--- config.mk ---
export PLATFORM = ihp-sg13g2
export DESIGN_NAME = hazard_scoreboard
export DESIGN_NICKNAME = d
export VERILOG_FILES = /design/src/rtl/hazard_scoreboard.sv
export SDC_FILE = /design/constraint.sdc
export NUM_CORES = 1
export LEC_CHECK = 0
export BUFFER_PORTS_ARGS = -buffer_cell sg13g2_buf_2
export CAP_MARGIN = 15
export CORE_MARGIN = 24
export CORE_UTILIZATION = 54
export DETAILED_ROUTE_END_ITERATION = 12
export HOLD_SLACK_MARGIN = 0.08
export PLACE_DENSITY_LB_ADDON = 0.15
export SYNTH_ARGS = -nofsm -noshare
export SYNTH_HDL_FRONTEND = slang
export SYNTH_SLANG_ARGS = --single-unit
export TNS_END_PERCENT = 30
--- constraint.sdc ---
create_clock -name clk -period 1.5 [get_ports clk]
set_input_delay 0.15 -clock clk [delete_from_list [all_inputs] [get_ports clk]]
set_output_delay 0.15 -clock clk [all_outputs]
set_load 0.01 [all_outputs]
--- src/rtl/hazard_scoreboard.sv ---
// -----------------------------------------------------------------------------
// hazard_scoreboard
//
// Pipeline hazard controller for the five-stage core. Selects operand
// forwarding for decode, detects RAW / load-use and CSR hazards, sequences
// multi-cycle mul/div operations occupying execute, squashes a stale in-flight
// fetch after a redirect, and counts fetch-stall cycles.
//
// Ports:
//   clk, reset                         clock, asynchronous active-low reset
//   rs1/rs2_address_decode, _read      decode source registers and use flags
//   rd_address/rd_write_execute/memory destinations in flight
//   load_execute, muldiv_execute       kind of instruction held in execute
//   csr_write_execute/memory/writeback CSR write in flight
//   branch_taken, mret_memory,
//   mret_writeback, traped             redirect sources
//   fetch_ready, mem_ready             bus handshakes from busio
//   perf_clear                         synchronous clear of the stall counter
//   stall_*                            hold the stage register
//   invalidate_*                       load a bubble into the stage register
//   fwd_rs1, fwd_rs2                   0 regfile, 1 execute result, 2 memory result
//   muldiv_busy                        mul/div sequencer is in BUSY
//   perf_stall_count                   saturating count of fetch-stall cycles
// -----------------------------------------------------------------------------
module hazard_scoreboard #(
    parameter int REG_ADDR_W    = 5,
    parameter int FORWARD_EN    = 1,
    parameter int MULDIV_CYCLES = 34,
    parameter int PERF_W        = 32
) (
    input  logic                  clk,
    input  logic                  reset,
    input  logic [REG_ADDR_W-1:0] rs1_address_decode,
    input  logic [REG_ADDR_W-1:0] rs2_address_decode,
    input  logic                  rs1_read_decode,
    input  logic                  rs2_read_decode,
    input  logic [REG_ADDR_W-1:0] rd_address_execute,
    input  logic [REG_ADDR_W-1:0] rd_address_memory,
    input  logic                  rd_write_execute,
    input  logic                  rd_write_memory,
    input  logic                  load_execute,
    input  logic                  muldiv_execute,
    input  logic                  csr_write_execute,
    input  logic                  csr_write_memory,
    input  logic                  csr_write_writeback,
    input  logic                  branch_taken,
    input  logic                  mret_memory,
    input  logic                  mret_writeback,
    input  logic                  traped,
    input  logic                  fetch_ready,
    input  logic                  mem_ready,
    input  logic                  perf_clear,
    output logic                  stall_fetch,
    output logic                  stall_decode,
    output logic                  stall_execute,
    output logic                  stall_memory,
    output logic                  invalidate_fetch,
    output logic                  invalidate_decode,
    output logic                  invalidate_execute,
    output logic                  invalidate_memory,
    output logic [1:0]            fwd_rs1,
    output logic [1:0]            fwd_rs2,
    output logic                  muldiv_busy,
    output logic [PERF_W-1:0]     perf_stall_count
);

    typedef enum logic {
        MD_IDLE,
        MD_BUSY
    } md_state_t;

    localparam logic [1:0] FWD_REGFILE = 2'd0;
    localparam logic [1:0] FWD_EXECUTE = 2'd1;
    localparam logic [1:0] FWD_MEMORY  = 2'd2;

    // The counter holds at most MULDIV_CYCLES-2.
    localparam int CNT_W = (MULDIV_CYCLES > 2) ? $clog2(MULDIV_CYCLES - 1) : 1;
    localparam logic [CNT_W-1:0] CNT_LOAD =
        CNT_W'((MULDIV_CYCLES > 1) ? (MULDIV_CYCLES - 2) : 0);
    localparam logic MULTI_CYCLE = (MULDIV_CYCLES > 1);

    md_state_t        state, state_next;
    logic [CNT_W-1:0] cnt, cnt_next;
    logic             squash_pending, squash_next;

    logic rs1_match_ex, rs1_match_mem, rs2_match_ex, rs2_match_mem;
    logic raw_stall, csr_stall, flush, redir, muldiv_stall;

    // ------------------------------------------------------------------
    // Source/destination matching. x0 is hard-wired zero, never a hazard.
    // ------------------------------------------------------------------
    assign rs1_match_ex  = rs1_read_decode && rd_write_execute &&
                           (rd_address_execute == rs1_address_decode) &&
                           (rs1_address_decode != '0);
    assign rs1_match_mem = rs1_read_decode && rd_write_memory &&
                           (rd_address_memory == rs1_address_decode) &&
                           (rs1_address_decode != '0);
    assign rs2_match_ex  = rs2_read_decode && rd_write_execute &&
                           (rd_address_execute == rs2_address_decode) &&
                           (rs2_address_decode != '0);
    assign rs2_match_mem = rs2_read_decode && rd_write_memory &&
                           (rd_address_memory == rs2_address_decode) &&
                           (rs2_address_decode != '0);

    // NOTE: every signal assigned in an always_comb gets a default first, so
    // no path through the block can leave it unassigned and infer a latch.
    always_comb begin
        fwd_rs1   = FWD_REGFILE;
        fwd_rs2   = FWD_REGFILE;
        raw_stall = 1'b0;
        if (FORWARD_EN != 0) begin
            // Execute is the younger producer, so it wins over memory.
            if (rs1_match_ex)       fwd_rs1 = FWD_EXECUTE;
            else if (rs1_match_mem) fwd_rs1 = FWD_MEMORY;
            if (rs2_match_ex)       fwd_rs2 = FWD_EXECUTE;
            else if (rs2_match_mem) fwd_rs2 = FWD_MEMORY;
            // Load data is not available from execute: one bubble needed.
            raw_stall = (rs1_match_ex || rs2_match_ex) && load_execute;
        end else begin
            raw_stall = rs1_match_ex || rs1_match_mem ||
                        rs2_match_ex || rs2_match_mem;
        end
    end

    assign csr_stall = csr_write_execute || csr_write_memory || csr_write_writeback;
    assign flush     = branch_taken || mret_writeback || traped;
    assign redir     = flush || mret_memory;

    // A single-cycle mul/div never stalls; otherwise execute is held until
    // the last BUSY cycle (cnt == 0).
    assign muldiv_stall = MULTI_CYCLE && muldiv_execute && !redir &&
                          !((state == MD_BUSY) && (cnt == '0));

    // ------------------------------------------------------------------
    // Stall / invalidate. Invalidating a stage overrides stalling it.
    // ------------------------------------------------------------------
    assign invalidate_fetch   = redir || !fetch_ready || squash_pending;
    assign invalidate_decode  = redir || raw_stall || csr_stall;
    assign invalidate_execute = redir || muldiv_stall;
    assign invalidate_memory  = flush || !mem_ready;

    assign stall_memory  = 1'b0;
    assign stall_execute = !invalidate_execute && !mem_ready;
    assign stall_decode  = !invalidate_decode && (stall_execute || muldiv_stall);
    assign stall_fetch   = !invalidate_fetch &&
                           (stall_decode || raw_stall || csr_stall || muldiv_stall);

    assign muldiv_busy = (state == MD_BUSY);

    // ------------------------------------------------------------------
    // Mul/div sequencer
    // ------------------------------------------------------------------
    always_comb begin
        state_next = state;
        cnt_next   = cnt;
        unique case (state)
            MD_IDLE: begin
                if (muldiv_execute && !redir && MULTI_CYCLE) begin
                    state_next = MD_BUSY;
                    cnt_next   = CNT_LOAD;
                end
            end
            MD_BUSY: begin
                if (redir) begin
                    state_next = MD_IDLE;
                    cnt_next   = '0;
                end else if (cnt != '0) begin
                    cnt_next = cnt - CNT_W'(1);
                end else if (mem_ready) begin
                    state_next = MD_IDLE;
                end
            end
        endcase
    end

    // A redirect while the bus has not yet returned the old fetch leaves a
    // stale word in flight; drop it when it finally arrives.
    assign squash_next = !fetch_ready && (redir || squash_pending);

    // NOTE: sequential state uses non-blocking assignments so every register
    // samples pre-edge values regardless of statement order.
    always_ff @(posedge clk or negedge reset) begin
        if (!reset) begin
            state          <= MD_IDLE;
            cnt            <= '0;
            squash_pending <= 1'b0;
        end else begin
            state          <= state_next;
            cnt            <= cnt_next;
            squash_pending <= squash_next;
        end
    end

    // ------------------------------------------------------------------
    // Saturating fetch-stall counter; clear wins over increment.
    // ------------------------------------------------------------------
    always_ff @(posedge clk or negedge reset) begin
        if (!reset) begin
            perf_stall_count <= '0;
        end else if (perf_clear) begin
            perf_stall_count <= '0;
        end else if (stall_fetch && (perf_stall_count != '1)) begin
            perf_stall_count <= perf_stall_count + PERF_W'(1);
        end
    end

endmodule

# After elaboration in Yosys (flattened, before gate mapping)
# Index checks and enable logic that the tools add are counted.
# totals
regBits,40
in_bits,38
out_inout_bits,45
wordCells,80
# op_classes
n_addsub,2
n_eq_ne,7
mux,15
bitwise,1
n_reduce_logical,51
# ops
cell,count
two-way mux 32 bit,2
adder 32 x 1 -> 32 bit (second input constant),1
!= test 32 bit (second input constant),1
logical AND 1 bit,21
== test 5 bit,4
two-way mux 6 bit,3
logical OR 1 bit,17
case mux 6 bit (2 select lines),1
nonzero test 5 bit,2
two-way mux 2 bit,4
zero test 1 bit,7
zero test 6 bit,1
nonzero test 6 bit,1
subtractor 6 x 1 -> 6 bit (second input constant),1
two-way mux 1 bit,4
!= test 3 x 1 -> 1 bit (second input constant),1
!= test 2 bit (second input constant),1
case mux 1 bit (2 select lines),1
AND reduction 2 bit,1
nonzero test 2 bit,1
NOT 1 bit,1

# Depth between registers and ports, before layout
# Gate-level depths: netlist of run 1.
# logic_depth
depth_word,18
ltp_mapped,9
mapped_depth_nobuf,6

# Worst setup path before layout of run 1
# Ideal clock, no wire load.
# synth_timing
kind,reg2reg
start,register perf_stall_count[2]
end,register perf_stall_count[5]
setup_time_ps,122
arrival_ps,1304
required_ps,1378
path_slack_ps,74
path_stages_with_launch,7
path_buffers,0
synth_period_minus_slack_ps,1426
path_cell_list,dfrbpq_1 > nand4_1 > or4_1 > nor4_2 > nor2_1 > nand3_1 > mux2_1
# synth_between
elab_chain_cells,3
word_cells_on_any_way,6
cone_classes,add/sub: 1; eq/ne: 1; mux: 2; reduce/logical: 2
# synth_lines
element,line,rtl
from (decl),64,output logic [PERF_W-1:0] perf_stall_count
from (signal assigned),203,perf_stall_count <= perf_stall_count + PERF_W'(1);
adder 32 x 1 -> 32 bit or != test 32 bit (tied branches),"203, 202",
two-way mux 32 bit or logical AND 1 bit (tied branches),202,end else if (stall_fetch && (perf_stall_count != '1)) begin
two-way mux 32 bit or nonzero test 2 bit (tied branches),n/a,
# Parallel ways exist; a longest one is shown, timed or not. The select of a mux whose other input is x is not followed.
# A chain may end at the register's enable or synchronous reset.

# Worst setup path in the final report of run 1
# layout_timing
start,register cnt[0]
end,register perf_stall_count[0]
# layout_between
elab_chain_cells,15
# layout_lines
element,line,rtl
from (decl),83,"logic [CNT_W-1:0] cnt, cnt_next;"
from (signal assigned),189,cnt <= cnt_next;
zero test 6 bit *,132,!((state == MD_BUSY) && (cnt == '0));
logical AND 1 bit *,132,
zero test 1 bit *,132,
logical AND 1 bit *,131,assign muldiv_stall = MULTI_CYCLE && muldiv_execute && !redir &&
logical OR 1 bit,139,assign invalidate_execute = redir || muldiv_stall;
zero test 1 bit,143,assign stall_execute = !invalidate_execute && !mem_ready;
logical AND 1 bit,143,
logical OR 1 bit,144,assign stall_decode = !invalidate_decode && (stall_execute || muldiv_stall);
logical AND 1 bit,144,
logical OR 1 bit (2 in a row),146,(stall_decode || raw_stall || csr_stall || muldiv_stall);
logical OR 1 bit *,146,
logical AND 1 bit *,145,assign stall_fetch = !invalidate_fetch &&
logical AND 1 bit *,202,
nonzero test 2 bit (no source line) *,n/a,
# Mark *: on every way between the ends. The rest lies on a longest branch, timed or not.

==> metrics.md, run 1 <==
| Metric | Value |
|---|---|
| Crit path launch | `cnt[0]$_DFFE_PN0P_` |
| Flops & latches, synth | `40` |
| Hpwl dp | `between 9 and 10 mm` |
| Pins Over Slew Limit | `0` |
| Area contributors post-synth | `dfrbpq_1, nand3_1, a21o_1` |
| Status | `completed` |
| Vias per cell | `5.76` |
| Area Overhead vs Synth | `31.8%` |
| Dominant synthesized flop cell | `dfrbpq_1` |
| Drt total wl | `11.5 mm` |
| Power Density | `326 mW/mm^2` |
| Max-fanout violation count | `0` |
| Max_slew headroom | `0.874` |
| Synth cell types | `32` |
| Nets@finish | `514` |
| Clk Latency, worst-skew pair | `220 ps` |
| Flop-to-flop setup slack | `30 ps` |
| DR vias | `2732` |
| Port Buf Inserts | `81` |
| Crit Path Max Fanout | `4` |
| Area fraction of the dominant cell type after synthesis | `0.404` |
| First-pass GRT wire length | `around 17 mm` |
| Worst setup SP type | `flop` |
| DIE WIDTH | `143 um` |
| Routed Antenna Nets | `0` |
| Number of global-route vias before repair | `2799` |
| Final Hold Viols | `0` |
| IO Count | `83` |
| Unrepaired setup endpoints after global routing | `true` |
| Post-layout min period | `between 1000 and 1500 ps` |
| Clock tree buffer depth | `2` |
| Largest net degree at the start of global routing | `9` |
| Tcrit/Tclk final | `0.980` |
| Synth Instances | `331` |
| Placement Setup Slack | `-12.6 ps` |
| Leading cell type in the layout, fill and taps excluded | `buf_2` |
| Average cell area after synthesis | `between 10 and 15 sq um` |
| Area leader, netlist | `dfrbpq_1` |
| Reg2Reg Launch Point | `cnt[0]$_DFFE_PN0P_` |
| Slew @ Worst Pin | `315 ps` |
| Most frequent cells in the layout | `buf_2, buf_1, dfrbpq_1, nand3_1, inv_1` |
| Max Cap Violations | `0` |
| Skew final | `4.25 ps` |
| N_diodes | `0` |
| GPL Wtd Cong | `0.547` |
| DR iter-0 viols | `about 220` |
| Seq/Total Area, Yosys | `0.404` |
| GR Overflow Total | `0` |
| # rows | `24` |
| Worst setup margin | `29.3 ps` |
| CTS tree | `built` |
| Worst Path Required | `1590 ps` |
| Initial Util | `0.566` |
| Overall Power | `2.08 mW` |
| Residual DRC | `0` |
| # setup viols final | `0` |
| WL per Instance | `24.2 um` |
| Initial antenna violation count | `0` |
| Full die area | `0.0204 sq mm` |
| Post-Syn Nets | `369` |
| Worst VDD drop | `4.37 mV` |
| Layout cell share with drive strength beyond 1 | `0.255` |
| Worst Setup End Kind | `flop` |
| Die Y-Extent | `143 um` |
| CP arrival | `between 1500 and 2000 ps` |
| Core Area | `0.00858 sq mm` |
| Clock sink total | `40` |
| TNS Setup | `0 ps` |
| All-Layer GR Usage | `0.0756` |
| Peak Freq | `680 MHz` |
| WS Path Type | `reg2reg` |
| Pre-antenna DRT Iters | `4` |
| Hold Path Origin | `muldiv_execute` |
| Tapcells | `0` |
| Static Leakage | `176 nW` |
| TritonCTS buffer count | `9` |
| Root Buffer | `buf_4` |
| Synthesis Warnings | `1` |
| Mapped Area | `0.00485 sq mm` |
| Worst-path clk slew | `40 ps` |
| H-tree Lvls | `3` |
| Worst hold path class | `in2reg` |
layer usage:
layer	GRT usage	up-vias	wire length [um]
Metal4	0.00115	0	315
Metal1	-	1480	-
Metal2	0.206	1194	6710
Metal3	0.107	58	4430
Metal5	0	-	0
registers in the layout (all words and copies together) (netlist names):
signal / flops
perf_stall_count: 32
cnt: 6
squash_pending: 1
muldiv_busy: 1
power breakdown:
| group | internal, mW | switching (mW) |
|---|---|---|
| clock network | 0.220 | 0.229 |
| logic | 0.0809 | 0.0930 |
| registers | 1.45 | 0.00786 |
final timing paths:
check / end / cells after the start
min in group asynchronous: perf_stall_count[16]$_DFFE_PN0P_ / 2
worst min-delay path: muldiv_busy$_DFF_PN0_ / 3
worst max-delay path: perf_stall_count[0]$_DFFE_PN0P_ / 10
max in group asynchronous: cnt[2]$_DFFE_PN0P_ / 3
worst min register to register: squash_pending$_DFF_PN0_ / 2
worst max register to register: perf_stall_count[0]$_DFFE_PN0P_ / 10
Yosys cell counts, drive strengths merged (3+ instances only):
library cell / number
a21o: 21
a21oi: 27
a221oi: 3
and2: 6
and3: 3
and4: 3
buf: 14
dfrbpq: 40
inv: 30
mux2: 10
nand2: 19
nand2b: 4
nand3: 35
nand4: 11
nor2: 26
nor2b: 12
nor3: 14
nor4: 13
o21ai: 12
or4: 3
xnor2: 3
xor2: 16
critical path, stage by stage (launching register included):
cell	delay, ps
dfrbpq_1	190
nor4_2	180
nand4_1	210
a21oi_1	130
a221oi_1	100
buf_4	120
buf_8	80
buf_1	80
buf_1	70
a21o_1	120
a21oi_2	60
cell families after synthesis:
family,synth area share
DFF,0.404
and+or+nand+nor,0.299
xor gates and xnor gates,0.0568
other,0.00150
AOI/OAI and AO/OA,0.139
buffers and inverters,0.0621
muxes,0.0374
repair_timing:
item / 4_1_cts / 5_1_grt
endpoints found under the hold margin: 2 / 0
pin swaps: 3 / 8
endpoints found under the setup margin: 4 / 24
resized for setup: 2 / 28
hold buffers: 2 / 0
setup buffers: 7 / 8
area by class of cell:
| class | instances | area (sq um) |
|---|---|---|
| inverters | 30 | 163 |
| flip-flops and latches | 40 | 1960 |
| repair buffers | 148 | 1500 |
| clock buffers | 9 | 131 |
| multi-input cells | 246 | 2630 |
| tie cells | 1 | 7.26 |
| fillers | 411 | 2180 |
per-stage QoR:
step | util | cell area, sq um | hold WS (ps) | instances
final | 0.746 | 6400 | 171 | 474
after detailed placement | 0.684 | 5870 | 276 | 449
after global placement | 0.684 | 5870 | 274 | 449
after floorplan | - | 4850 | 203 | 331
after global routing | 0.746 | 6400 | 163 | 474
after CTS | 0.711 | 6100 | 156 | 467
Power figures use the tool's default switching activity.
==> run 2: changes to the inputs <==
CELL_PAD_IN_SITES_DETAIL_PLACEMENT = 0   (was not set)
CELL_PAD_IN_SITES_GLOBAL_PLACEMENT = 1   (was not set)
CORE_UTILIZATION = 41   (was 54)
==> metrics.md, run 2 (synthesis gave the netlist of run 1 again) <==
| Metric | Value |
|---|---|
| First-pass GRT wire length | `17.7 mm` |
| Seq. cell area | `a little under 0.002 sq mm` |
| Fillers | `689` |
| Drt total wl | `11.4 mm` |
| GR Overflow Total | `0` |
| Vias per cell | `between 5 and 6` |
| Pins Over Slew Limit | `0` |
| Peak Freq | `just under 700 MHz` |
| DR iter-0 viols | `127` |
| Logic pwr share | `0.080` |
| DIE WIDTH | `157 um` |
| Core Area | `around 0.011 sq mm` |
| Hpwl dp | `between 9 and 10 mm` |
| Post-layout min period | `around 1400 ps` |
| Clock sink total | `40` |
| Worst hold path class | `in2reg` |
| Layout cell share with drive strength beyond 1 | `0.248` |
| Leading cell type in the layout, fill and taps excluded | `buf_2` |
| Pre-antenna DRT Iters | `4` |
| Flop pwr share | `0.702` |
| Residual DRC | `0` |
| Area Overhead vs Synth | `29.1%` |
| Crit Path Max Fanout | `5` |
| Top reg by flops | `perf_stall_count` |
| Cell family with most CP delay | `simple AND/OR/NAND/NOR gates` |
| Initial antenna violation count | `0` |
| Critical path depth in cells | `6` |
| # setup viols final | `0` |
| Hold path depth | `3` |
| Worst setup SP type | `flop` |
| TritonCTS buffer count | `9` |
| Worst-path clk slew | `40 ps` |
| Internal power | `about 1.7 mW` |
| Worst Setup End Kind | `flop` |
| Largest regs | `perf_stall_count x32, cnt x6` |
| WS Path Type | `reg2reg` |
| WL per Instance | `24.1 um` |
| Most frequent cells in the layout | `buf_2, buf_1, dfrbpq_1, nand3_1, inv_1` |
| Sw frac | `0.159` |
| All-Layer GR Usage | `0.0638` |
| Final Hold Viols | `0` |
| Static Leakage | `around 350 nW` |
| CP cell instances | `nand4_1 > or4_1 > buf_2 > nor2_1 > nand4_1 > mux2_1` |
| Status | `completed` |
| Full die area | `around 0.025 sq mm` |
| Core Util, Final | `0.546` |
| DR vias | `approximately 2.7k` |
| Port Buf Inserts | `81` |
| Max-fanout violation count | `0` |
| IO Count | `83` |
| Power Density | `332 mW/mm^2` |
| CP dominant cell by count | `nand4_1` |
| H-tree Lvls | `3` |
| Nets@finish | `between 500 and 600` |
| Bufs and invs on worst path | `1` |
| Initial Util | `0.423` |
| N_diodes | `0` |
| Sw Pwr | `331 uW` |
| Skew final | `6.84 ps` |
| Number of global-route vias before repair | `2803` |
| CTS tree | `built` |
| Flip-flop count of the largest register after layout | `32` |
| Tapcells | `0` |
| Worst Hold Endpoint | `muldiv_busy$_DFF_PN0_` |
| Max Cap Violations | `0` |
| Unrepaired setup endpoints after global routing | `true` |
| R2R Path End | `perf_stall_count[18]$_DFFE_PN0P_` |
| Clock tree buffer depth | `2` |
| Clock power share | `0.218` |
| Routed Antenna Nets | `0` |
| Final hold slack | `~160 ps` |
| Die Y-Extent | `around 160 um` |
| Clk Latency, worst-skew pair | `230 ps` |
| Area of the multi-input gates | `0.00262 sq mm` |
| CP arrival | `1550 ps` |
| Worst Reg-to-Reg Cells | `6` |
| Crit path launch | `perf_stall_count[14]$_DFFE_PN0P_` |
| Crit path largest cell delay | `around 280 ps` |
| Hold Path Origin | `muldiv_execute` |
| Worst VDD drop | `2.93 mV` |
| Tcrit/Tclk final | `0.962` |
| Flop-to-flop setup slack | `60 ps` |
| Crit path max-delay cell type | `or4_1` |
| Slew @ Worst Pin | `326 ps` |
| Worst Path Required | `1610 ps` |
| Largest net degree at the start of global routing | `9` |
| Root Buffer | `buf_4` |
| Max_slew headroom | `0.870` |
| GPL Wtd Cong | `roughly 0.53` |
| # rows | `28` |
| Reg2Reg Launch Point | `perf_stall_count[14]$_DFFE_PN0P_` |
run 2: cell types whose count changed in the layout (fill, tap and decap cells not counted), sizes merged:
| cell | before | now |
|---|---|---|
| buf | 155 | 154 |
| dlygate4sd3 | 2 | 1 |
run 2: routing by layer:
metal	up-vias	wire length, um	track usage
Metal4	0	122	0
Metal2	1176	6350	0.166
Metal1	1479	-	-
Metal3	24	4890	0.0972
Metal5	-	0	0
run 2: worst max-delay path by stage:
| stage | end | slack (ps) |
|---|---|---|
| finish | perf_stall_count[18]$_DFFE_PN0P_ | 60 |
| global route | stall_fetch | -30 |
| CTS | stall_fetch | 2 |
| detailed placement | perf_stall_count[2]$_DFFE_PN0P_ | -40 |
| global placement | perf_stall_count[2]$_DFFE_PN0P_ | -10 |
| floorplan | perf_stall_count[5]$_DFFE_PN0P_ | 70 |
run 2: cell type report:
cell class / count / share of cell area
Clock buffer: 9 / 0.0209
Inverter: 30 / 0.0261
Sequential cell: 40 / 0.313
Timing Repair Buffer: 146 / 0.221
Multi-Input combinational cell: 246 / 0.418
Tie cell: 1 / 0.00116
run 2: power by group through the flow:
stage | clock [mW] | combinational [mW] | sequential, mW
5_1_grt | 0.503 | 0.186 | 1.46
4_1_cts | 0.469 | 0.162 | 1.46
2_1_floorplan | 0 | 0.0695 | 1.48
3_5_place_dp | 0 | 0.159 | 1.48
6_report | 0.453 | 0.166 | 1.46
3_3_place_gp | 0 | 0.157 | 1.48
run 2: metrics by stage:
| step | power, mW | setup TNS (ps) | instances | setup WS, ps | cell area (sq um) |
|---|---|---|---|---|---|
| floorplan | 1.55 | 0 | 331 | 74.1 | 4850 |
| global placement | 1.63 | -15.6 | 455 | -14.0 | 5930 |
| detailed placement | 1.64 | -166 | 455 | -38.9 | 5930 |
| CTS | 2.09 | 0 | 466 | 1.84 | 6100 |
| global route | 2.15 | -125 | 472 | -30.8 | 6270 |
| finish | 2.08 | 0 | 472 | 56.8 | 6270 |
run 2: worst reg2reg max path, stage by stage, from the launching register on:
cell      delay (ps)
dfrbpq_1         200
nand4_1          240
or4_1            280
buf_2            100
nor2_1           180
nand4_1          170
mux2_1           160
run 2: repair_timing:
action,in CTS,in global routing
resized for setup,2,19
hold buffers,1,0
setup endpoints to repair,7,24
endpoints found under the hold margin,1,0
pin swaps,2,9
setup buffers,1,6
==> run 3: changes to the inputs <==
--- a/config.mk
+++ b/config.mk
@@ -11,5 +11,6 @@
 export CELL_PAD_IN_SITES_GLOBAL_PLACEMENT = 1
 export CORE_MARGIN = 24
-export CORE_UTILIZATION = 41
+export CORE_UTILIZATION = 42
+export CTS_BUF_LIST = sg13g2_buf_2
 export DETAILED_ROUTE_END_ITERATION = 12
 export HOLD_SLACK_MARGIN = 0.08
==> constraint.sdc (replaced) <==
create_clock -name clk -period 1.5 [get_ports clk]
set_input_delay 0.075 -clock clk [delete_from_list [all_inputs] [get_ports clk]]
set_output_delay 0.075 -clock clk [all_outputs]
set_load 0.01 [all_outputs]
==> metrics.md, run 3 (synthesis gave the netlist of run 1 again) <==
| Metric | Value |
|---|---|
| Overall Power | `1.97 mW` |
| Tapcells | `0` |
| Unrepaired setup endpoints after global routing | `true` |
| Fin cells | `491` |
| Residual DRC | `0` |
| GR Overflow Total | `0` |
| Reg2Reg Launch Point | `cnt[3]$_DFFE_PN0P_` |
| Core Util, Final | `0.589` |
| DIE WIDTH | `155 um` |
| Full die area | `roughly 0.024 sq mm` |
| Vias per cell | `5.76` |
| TritonCTS buffer count | `9` |
| Worst setup SP type | `flop` |
| Worst VDD drop | `3.94 mV` |
| Leading cell type in the layout, fill and taps excluded | `buf_2` |
| Static Leakage | `308 nW` |
| Pre-antenna DRT Iters | `4` |
| Final Cell Area | `0.00643 sq mm` |
| Clock tree buffer depth | `2` |
| Grt Metal4 use | `0.000379` |
| CP dominant cell by count | `buf_2` |
| Crit path largest cell delay | `210 ps` |
| WS Path Type | `reg2reg` |
| Status | `completed` |
| Power Density | `approximately 310 mW/mm^2` |
| Fillers | `about 640` |
| Top reg by flops | `perf_stall_count` |
| Core Area | `0.0109 sq mm` |
| Area Overhead vs Synth | `32.6%` |
| Grt Metal2 use | `0.176` |
| Post-layout min period | `1470 ps` |
| H-tree Lvls | `3` |
| Largest net degree at the start of global routing | `9` |
| DR vias | `2828` |
| GPL Wtd Cong | `0.532` |
| All-Layer GR Usage | `0.0689` |
| Area post-placement | `roughly 0.006 sq mm` |
| Number of global-route vias before repair | `2925` |
| Bufs and invs on worst path | `5` |
| Hold Path Origin | `load_execute` |
| WL Metal4 | `234 um` |
| CTS tree | `built` |
| Crit path launch | `cnt[3]$_DFFE_PN0P_` |
| Slew @ Worst Pin | `253 ps` |
| IO Count | `83` |
| Final hold slack | `214 ps` |
| Pins Over Slew Limit | `0` |
| Routed Antenna Nets | `0` |
| Metal2 WL | `a little under 7 mm` |
| Worst-path clk slew | `70 ps` |
| Skew final | `15.7 ps` |
| Grt Metal3 use | `0.107` |
| Max_slew headroom | `0.899` |
| Crit path max-delay cell type | `a221oi_1` |
| Tcrit/Tclk final | `0.983` |
| TNS Setup | `0 ps` |
| Initial Util | `0.444` |
| # rows | `27` |
| Placement Setup Slack | `8.59 ps` |
| N_diodes | `0` |
| Flip-flop count of the largest register after layout | `32` |
| Worst Path Required | `1630 ps` |
| Nets@finish | `531` |
| Largest regs | `perf_stall_count x32, cnt x6` |
| Peak Freq | `678 MHz` |
| CP arrival | `1610 ps` |
| Worst Setup End Kind | `flop` |
| Worst hold path class | `in2reg` |
| CP cell instances | `nor4_2 > buf_2 > nand4_1 > buf_2 > nand2_1 > a221oi_1 > buf_2 > buf_8 > buf_1 > nand4_1 > mux2_1` |
| Initial antenna violation count | `0` |
| Die Y-Extent | `between 150 and 200 um` |
| Final Hold Viols | `0` |
| Placed cell count | `approximately 450` |
| Max Cap Violations | `0` |
| GR peak layer | `Metal2` |
| Most frequent cells in the layout | `buf_2, buf_1, nand3_1, dfrbpq_1, inv_1` |
| Worst setup margin | `between 20 and 30 ps` |
| Drt total wl | `between 10 and 15 mm` |
| Hpwl dp | `about 9.6 mm` |
| Clk Latency, worst-skew pair | `between 200 and 300 ps` |
| Metal3 wire len | `5.00 mm` |
| Crit Path Max Fanout | `8` |
| First-pass GRT wire length | `18.5 mm` |
| WL per Instance | `24.5 um` |
| Clock sink total | `40` |
| Cell family with most CP delay | `buffers and inverters` |
| Port Buf Inserts | `81` |
| # setup viols final | `0` |
| Root Buffer | `buf_2` |
| Max-fanout violation count | `0` |
| Layout cell share with drive strength beyond 1 | `0.273` |
| DR iter-0 viols | `155` |
## run 3: layer usage
layer,up-vias,part of all wire
Metal1,1510,-
Metal2,1267,0.56
Metal3,49,0.42
Metal4,2,0.019
Metal5,-,0.0023
## run 3: path summary, 6_finish.rpt
kind	endpoint	slack, ps	cells past startpoint
setup / recovery	perf_stall_count[18]$_DFFE_PN0P_	30	11
hold / removal	perf_stall_count[12]$_DFFE_PN0P_	210	6
setup reg to reg	perf_stall_count[18]$_DFFE_PN0P_	30	11
hold reg to reg	squash_pending$_DFF_PN0_	300	2
max in group asynchronous	cnt[1]$_DFFE_PN0P_	640	4
min in group asynchronous	perf_stall_count[3]$_DFFE_PN0P_	360	2
## run 3: worst min-delay path: cells and delay by family
| kind | cells | cell delay (ps) |
|---|---|---|
| and+or+nand+nor | 1 | 40 |
| AOI/OAI and AO/OA | 2 | 130 |
| buffers and inverters | 3 | 190 |
## run 3: where the power goes
part / internal [mW] / total (mW) / switching, mW
logic: 0.0802 / 0.175 / 0.0944
registers: 1.45 / 1.45 / 0.00690
clock network: 0.118 / 0.347 / 0.228
total: 1.64 / 1.97 / 0.330
## run 3: final cells by class
class,count,area [sq um],area share
repair buffers,165,1560,0.243
flip-flops and latches,40,1970,0.306
multi-input cells,246,2650,0.412
clock buffers,9,81.6,0.0127
inverters,30,163,0.0254
tie cells,1,7.26,0.00113
## run 3: what timing repair did
item                                    4_1_cts  5_1_grt
hold endpoints to repair                      5        0
endpoints found under the setup margin        4       33
setup buffers                                19       11
resized for setup                             4       34
pin swaps                                     4       12
hold buffers                                  4        0
